--- src/rtl/key_pkg.sv ---
// Shared types for the key debounce block.
// State encoding and counter-width helper.
package key_pkg;

  typedef enum logic [1:0] {
    IDLE       = 2'd0,
    PRESS_DB   = 2'd1,
    PRESSED    = 2'd2,
    RELEASE_DB = 2'd3
  } key_st_e;

  function automatic int cnt_w(input int n);
    return (n <= 2) ? 1 : $clog2(n);
  endfunction

endpackage

--- src/rtl/key_debounce_unit.sv ---
// One key: 2-flop sync, debounce FSM, hold counter, led toggle.
// Ports: sys_clk, sys_rst, key (active-low) -> key_state/press/release/long, led.
module key_debounce_unit
  import key_pkg::*;
#(
  parameter int DEBOUNCE_CNT = 1000000,
  parameter int LONG_CNT     = 50000000
) (
  input  logic sys_clk,
  input  logic sys_rst,
  input  logic key,
  output logic key_state,
  output logic key_press,
  output logic key_release,
  output logic key_long,
  output logic led
);

  localparam int DB_W   = cnt_w(DEBOUNCE_CNT);
  localparam int HOLD_W = cnt_w(LONG_CNT);
  localparam logic [DB_W-1:0]   DB_MAX   = DB_W'(DEBOUNCE_CNT - 1);
  localparam logic [HOLD_W-1:0] HOLD_MAX = HOLD_W'(LONG_CNT - 1);

  logic key_s1, key_s2;

  key_st_e state_q, state_nxt;
  logic [DB_W-1:0]   db_cnt, db_nxt;
  logic [HOLD_W-1:0] hold_cnt, hold_nxt;
  logic long_done, done_nxt;
  logic press_nxt, rel_nxt, long_nxt;

  always_ff @(posedge sys_clk or posedge sys_rst) begin
    if (sys_rst) begin
      key_s1 <= 1'b1;
      key_s2 <= 1'b1;
    end else begin
      key_s1 <= key;
      key_s2 <= key_s1;
    end
  end

  always_ff @(posedge sys_clk or posedge sys_rst) begin
    if (sys_rst) begin
      state_q     <= IDLE;
      db_cnt      <= '0;
      hold_cnt    <= '0;
      long_done   <= 1'b0;
      key_state   <= 1'b0;
      key_press   <= 1'b0;
      key_release <= 1'b0;
      key_long    <= 1'b0;
      led         <= 1'b0;
    end else begin
      state_q     <= state_nxt;
      db_cnt      <= db_nxt;
      hold_cnt    <= hold_nxt;
      long_done   <= done_nxt;
      key_state   <= (state_nxt == PRESSED) ||
                     (state_nxt == RELEASE_DB);
      key_press   <= press_nxt;
      key_release <= rel_nxt;
      key_long    <= long_nxt;
      led         <= led ^ press_nxt;
    end
  end

  always_comb begin
    state_nxt = state_q;
    db_nxt    = db_cnt;
    hold_nxt  = hold_cnt;
    done_nxt  = long_done;
    press_nxt = 1'b0;
    rel_nxt   = 1'b0;
    long_nxt  = 1'b0;

    // Hold time runs through release bounces; long fires once
    // on the first cycle the saturated count is seen.
    if (state_q == PRESSED || state_q == RELEASE_DB) begin
      if (hold_cnt != HOLD_MAX)
        hold_nxt = hold_cnt + 1'b1;
      else if (!long_done) begin
        long_nxt = 1'b1;
        done_nxt = 1'b1;
      end
    end

    unique case (state_q)
      IDLE: begin
        if (!key_s2) begin
          state_nxt = PRESS_DB;
          db_nxt    = '0;
        end
      end
      PRESS_DB: begin
        if (key_s2)
          state_nxt = IDLE;
        else if (db_cnt == DB_MAX) begin
          state_nxt = PRESSED;
          press_nxt = 1'b1;
          hold_nxt  = '0;
          done_nxt  = 1'b0;
        end else
          db_nxt = db_cnt + 1'b1;
      end
      PRESSED: begin
        if (key_s2) begin
          state_nxt = RELEASE_DB;
          db_nxt    = '0;
        end
      end
      RELEASE_DB: begin
        if (!key_s2)
          state_nxt = PRESSED;
        else if (db_cnt == DB_MAX) begin
          state_nxt = IDLE;
          rel_nxt   = 1'b1;
        end else
          db_nxt = db_cnt + 1'b1;
      end
      default: state_nxt = IDLE;
    endcase
  end

endmodule

--- src/rtl/key_debounce_ctrl.sv ---
// Debounced multi-key controller with press/release/long pulses.
// Ports: sys_clk, sys_rst, key[N] (active-low) -> per-key outputs.
module key_debounce_ctrl
  import key_pkg::*;
#(
  parameter int KEY_NUM      = 2,
  parameter int DEBOUNCE_CNT = 1000000,
  parameter int LONG_CNT     = 50000000
) (
  input  logic               sys_clk,
  input  logic               sys_rst,
  input  logic [KEY_NUM-1:0] key,
  output logic [KEY_NUM-1:0] key_state,
  output logic [KEY_NUM-1:0] key_press,
  output logic [KEY_NUM-1:0] key_release,
  output logic [KEY_NUM-1:0] key_long,
  output logic [KEY_NUM-1:0] led
);

  for (genvar i = 0; i < KEY_NUM; i++) begin : g_key
    key_debounce_unit #(
      .DEBOUNCE_CNT(DEBOUNCE_CNT),
      .LONG_CNT    (LONG_CNT)
    ) u_unit (
      .sys_clk    (sys_clk),
      .sys_rst    (sys_rst),
      .key        (key[i]),
      .key_state  (key_state[i]),
      .key_press  (key_press[i]),
      .key_release(key_release[i]),
      .key_long   (key_long[i]),
      .led        (led[i])
    );
  end

endmodule
--- config.mk ---
export PLATFORM = ihp-sg13g2
export DESIGN_NAME = key_debounce_ctrl
export DESIGN_NICKNAME = d
export VERILOG_FILES = /design/src/rtl/key_pkg.sv /design/src/rtl/key_debounce_unit.sv /design/src/rtl/key_debounce_ctrl.sv
export SDC_FILE = /design/constraint.sdc
export NUM_CORES = 1
export LEC_CHECK = 0
export BUFFER_PORTS_ARGS = -buffer_cell sg13g2_buf_1
export CAP_MARGIN = 0
export CORE_AREA = 25 25 236 176
export CTS_CLUSTER_DIAMETER = 60
export CTS_CLUSTER_SIZE = 5
export DETAILED_ROUTE_END_ITERATION = 8
export DIE_AREA = 0 0 261 201
export PLACE_DENSITY = 0.47
export SETUP_SLACK_MARGIN = 0.02
export SYNTH_ARGS = -nofsm -noshare
export SYNTH_HDL_FRONTEND = slang
export SYNTH_HIERARCHICAL = 1
export SYNTH_SLANG_ARGS = --single-unit
--- constraint.sdc ---
create_clock -name sys_clk -period 1.3 [get_ports sys_clk]
set_input_delay 0.13 -clock sys_clk [delete_from_list [all_inputs] [get_ports sys_clk]]
set_output_delay 0.13 -clock sys_clk [all_outputs]
set_load 0.05 [all_outputs]
==> flow_summary.json <==
{
  "timing.max_slew.rel_slack": 0.8917,
  "drt_pass1_iterations": 4,
  "drv_cap": 0,
  "max_frequency_mhz": 772.0,
  "wl_per_cell_um": 22.82,
  "fin_tns_setup_ps": 0,
  "critical_path.endpoint_type": "register",
  "fin_worst_skew_ps": 10.18,
  "worstMarginPinSlew_ps": 271.5,
  "post-layout-total-power_w": 0.007777,
  "metal2Wirelength_um": 8820,
  "power_density_mw_per_mm2": 640.4,
  "antenna_left": 0,
  "post_synthesis_to_final_layout_area_growth_pct": 19.50,
  "clockBufferDepth": 2,
  "rows": 39,
  "initial_utilization": 0.3279,
  "dp_hpwl_um": 12040,
  "largest_net_degree_at_the_start_of_global_routing": 17,
  "dp.cells": 675,
  "dieArea_mm2": 0.05246,
  "power.switching_fraction": 0.1460,
  "initialDrtViolationCount": 150,
  "tap_cells": 0,
  "cts-htree-levels": 4,
  "timing.hold.worst.class": "in2async",
  "crit_path_start_kind": "register",
  "ys_ff_latch": 110,
  "multiInputGateArea_mm2": 0.004469,
  "synthCells": 584,
  "timing.setup.critical_path_class": "reg2reg",
  "design.final.nets": 728,
  "timing.critical_path.arrival_ps": 1470,
  "insertedDiodeCount": 0,
  "placeableCoreArea_mm2": 0.03099,
  "grt_antenna_before_repair": 0,
  "io_pins": 14,
  "timing.final.max_slew_violations": 0,
  "postSynthAreaPerCell_um2": 17.40,
  "post_drt_via_cell_ratio": 6.160,
  "rsz0062_at_grt": "yes",
  "dieHeight_um": 201,
  "synth_cell_type_count": 36,
  "grt_overflow_total": 0,
  "run_status": "finished with violations",
  "max_fanout_violation_count": 1,
  "layoutNonFillerInstCount": 737,
  "violated_checks": "max-fanout violations",
  "total_routed_wirelength_um": 16820,
  "place.port_buffers": 13,
  "post-place-ws_ps": 13.89,
  "share_of_cells_above_drive_strength_1": 0.1316,
  "layout.area.seq_mm2": 0.005418,
  "timing.final.hold_violations": 0,
  "die_w_um": 261,
  "clock-sinks": 110,
  "via_count": 4540,
  "p_clk_frac": 0.382,
  "syn_area_mm2": 0.01016,
  "fillerInstances": 1929,
  "cts.root.buffer_cell": "sg13g2_buf_8",
  "synth_sequential_area_ratio": 0.5303,
  "pwr-share-comb": 0.021,
  "max_fo_critical_path": 5,
  "worst_ir_drop_vdd_uv": 7212,
  "amount_of_wire_on_metal4_after_detailed_routing_um": 93,
  "routed-wl-metal3_um": 7887,
  "first_global_vias": 4670,
  "leakagePower_nw": 1237,
  "cts_tree": "done",
  "grt_use_total": 0.04376,
  "post-route-min-period_ps": 1295,
  "layout_setup_ws_ps": 4.675,
  "timing.critical_path.required_ps": 1480,
  "clkTransAtPathRegs_ps": 30,
  "tcrit_tclk_final": 0.9964,
  "syn_nets": 588,
  "global_route_wire_length_before_repair_um": 27430,
  "drt_drc_violations_left": 0,
  "synth.yosys.warnings": 5,
  "net_switching_power_w": 0.001135,
  "tritoncts.num_buffers": 17,
  "place.gp.congestion": 0.4625,
  "p_seq_frac": 0.597,
  "power_report.internal_total_w": 0.006640,
  "clock_latency_ps": 300,
  "synth_flop_cell": "sg13g2_dfrbpq_1",
  "finalSetupViolations": 0
}
-- power groups by stage --
| stage | sequential, W | clock (W) | combinational, W |
|---|---|---|---|
| finish | 0.00464 | 0.00297 | 0.000163 |
| global route | 0.00464 | 0.00317 | 0.000183 |
| CTS | 0.00464 | 0.00305 | 0.000162 |
| detailed placement | 0.00468 | 0 | 0.000158 |
| global placement | 0.00468 | 0 | 0.000152 |
| floorplan | 0.00468 | 0 | 0.0000885 |
-- state kept, by name, summed over array words and instances, names as in the netlist --
signal                    flops
g_key.u_unit/db_cnt          40
g_key.u_unit/hold_cnt        52
g_key.u_unit/key_long         2
g_key.u_unit/key_press        2
g_key.u_unit/key_release      2
g_key.u_unit/key_s1           2
g_key.u_unit/key_s2           2
g_key.u_unit/key_state        2
g_key.u_unit/led              2
g_key.u_unit/long_done        2
g_key.u_unit/state_q          2
-- logic make-up (layout without fill, tap and decap cells) --
group / count (synthesis) / after routing / share of synthesized area
compound gates: 65 / 65 / 0.06070
xor+xnor: 61 / 61 / 0.08713
buf+inv: 51 / 204 / 0.03946
flops: 110 / 110 / 0.5303
mux: 3 / 3 / 0.005356
simple gates: 294 / 294 / 0.2771
-- stage by stage --
stage / utilization / cell area (µm²) / hold WS (ps)
floorplan: - / 10170 / 180.8
global placement: 0.3505 / 10860 / 184.1
CTS: 0.3802 / 11780 / 136.4
detailed placement: 0.3505 / 10860 / 187.6
finish: 0.3918 / 12140 / 151.6
global route: 0.3918 / 12140 / 147.0
-- cell usage after synthesis (3+ instances only) --
cell             number  area [µm²]
sg13g2_a21o_1         4       50.80
sg13g2_a21oi_1       24       217.7
sg13g2_and2_1        12       108.9
sg13g2_and3_1        17       215.9
sg13g2_and4_1         7       101.6
sg13g2_buf_1         12       87.09
sg13g2_buf_2          3       27.22
sg13g2_buf_8          4       94.35
sg13g2_dfrbpq_1     110        5389
sg13g2_inv_1         30       163.3
sg13g2_mux2_1         3       54.43
sg13g2_nand2_1       38       275.8
sg13g2_nand2b_1       8       72.58
sg13g2_nand3_1       25       226.8
sg13g2_nand3b_1       3       38.10
sg13g2_nand4_1       30       326.6
sg13g2_nor2_1        73       529.8
sg13g2_nor2b_1        9       81.65
sg13g2_nor3_1        26       235.9
sg13g2_nor4_1        18       196.0
sg13g2_nor4_2         5       108.9
sg13g2_o21ai_1       34       308.4
sg13g2_or2_1          3       27.22
sg13g2_or3_1          8       101.6
sg13g2_or4_1          5       72.58
sg13g2_xnor2_1       31       450.0
sg13g2_xor2_1        30       435.5
-- critical path: stages (launching register included) --
cell,delay (ps)
sg13g2_dfrbpq_2,210
sg13g2_nand4_1,120
sg13g2_buf_4,120
sg13g2_nor4_2,220
sg13g2_nand4_1,200
sg13g2_buf_2,130
sg13g2_o21ai_1,90
sg13g2_a21oi_1,90
-- metal layers --
layer	GRT usage	share of wire
Metal5	0	0.00095
Metal4	0	0.0055
Metal3	0.07681	0.47
Metal2	0.1008	0.52
-- path summary, 6_finish.rpt --
check                                               startpoint                                      to  slack [ps]  cells after the start
min                                                    sys_rst      g_key[0].u_unit/key_long$_DFF_PP0_         150                      2
min in group sys_clk          g_key[1].u_unit/key_s1$_DFF_PP1_        g_key[1].u_unit/key_s2$_DFF_PP1_         200                      0
min reg2reg                   g_key[1].u_unit/key_s1$_DFF_PP1_        g_key[1].u_unit/key_s2$_DFF_PP1_         200                      0
max                        g_key[0].u_unit/key_state$_DFF_PP0_  g_key[0].u_unit/hold_cnt[24]$_DFF_PP0_           5                      7
max reg2reg                g_key[0].u_unit/key_state$_DFF_PP0_  g_key[0].u_unit/hold_cnt[24]$_DFF_PP0_           5                      7
max in group asynchronous                              sys_rst  g_key[1].u_unit/db_cnt[17]$_DFFE_PP0P_         730                      4
-- cell type report --
class / count / area share
clock inverter: 2 / 0.0008965
inverter: 30 / 0.01375
multi-input combinational: 423 / 0.3680
clock buffer: 30 / 0.06948
timing repair buffer: 142 / 0.1017
sequential: 110 / 0.4461
-- layout by cell type (no fill, tap or decap), types with 4 or more instances in the layout --
cell type        Yosys  final
sg13g2_and3_1       17     14
sg13g2_a21o_1        4      4
sg13g2_nor4_1       18     12
sg13g2_xor2_1       30     30
sg13g2_nor4_2        5     11
sg13g2_o21ai_1      34     34
sg13g2_nand2_1      38     37
sg13g2_and2_1       12     11
sg13g2_or4_1         5      5
sg13g2_inv_1        30     30
sg13g2_buf_2         3     23
sg13g2_nor2_1       73     72
sg13g2_xnor2_1      31     31
sg13g2_nand2b_1      8      8
sg13g2_nor3_2        2      4
sg13g2_dfrbpq_2      0     16
sg13g2_nand3_1      25     25
sg13g2_buf_1        12    120
sg13g2_and4_1        7      6
sg13g2_dfrbpq_1    110     94
sg13g2_buf_8         4      9
sg13g2_nor3_1       26     24
sg13g2_or3_1         8      8
sg13g2_nand4_1      30     30
sg13g2_nor2b_1       9      9
sg13g2_a21oi_1      24     23
sg13g2_buf_16        0     16
-- what timing repair did --
action | in CTS | in global routing
hold buffers | 2 | 0
cloned | 0 | 0
endpoints found under the setup margin | 14 | 76
setup buffers | 4 | 24
pin swaps | 6 | 31
endpoints found under the hold margin | 2 | 0
resized for setup | 1 | 42
Note: power is estimated with default switching activity, not from simulation.
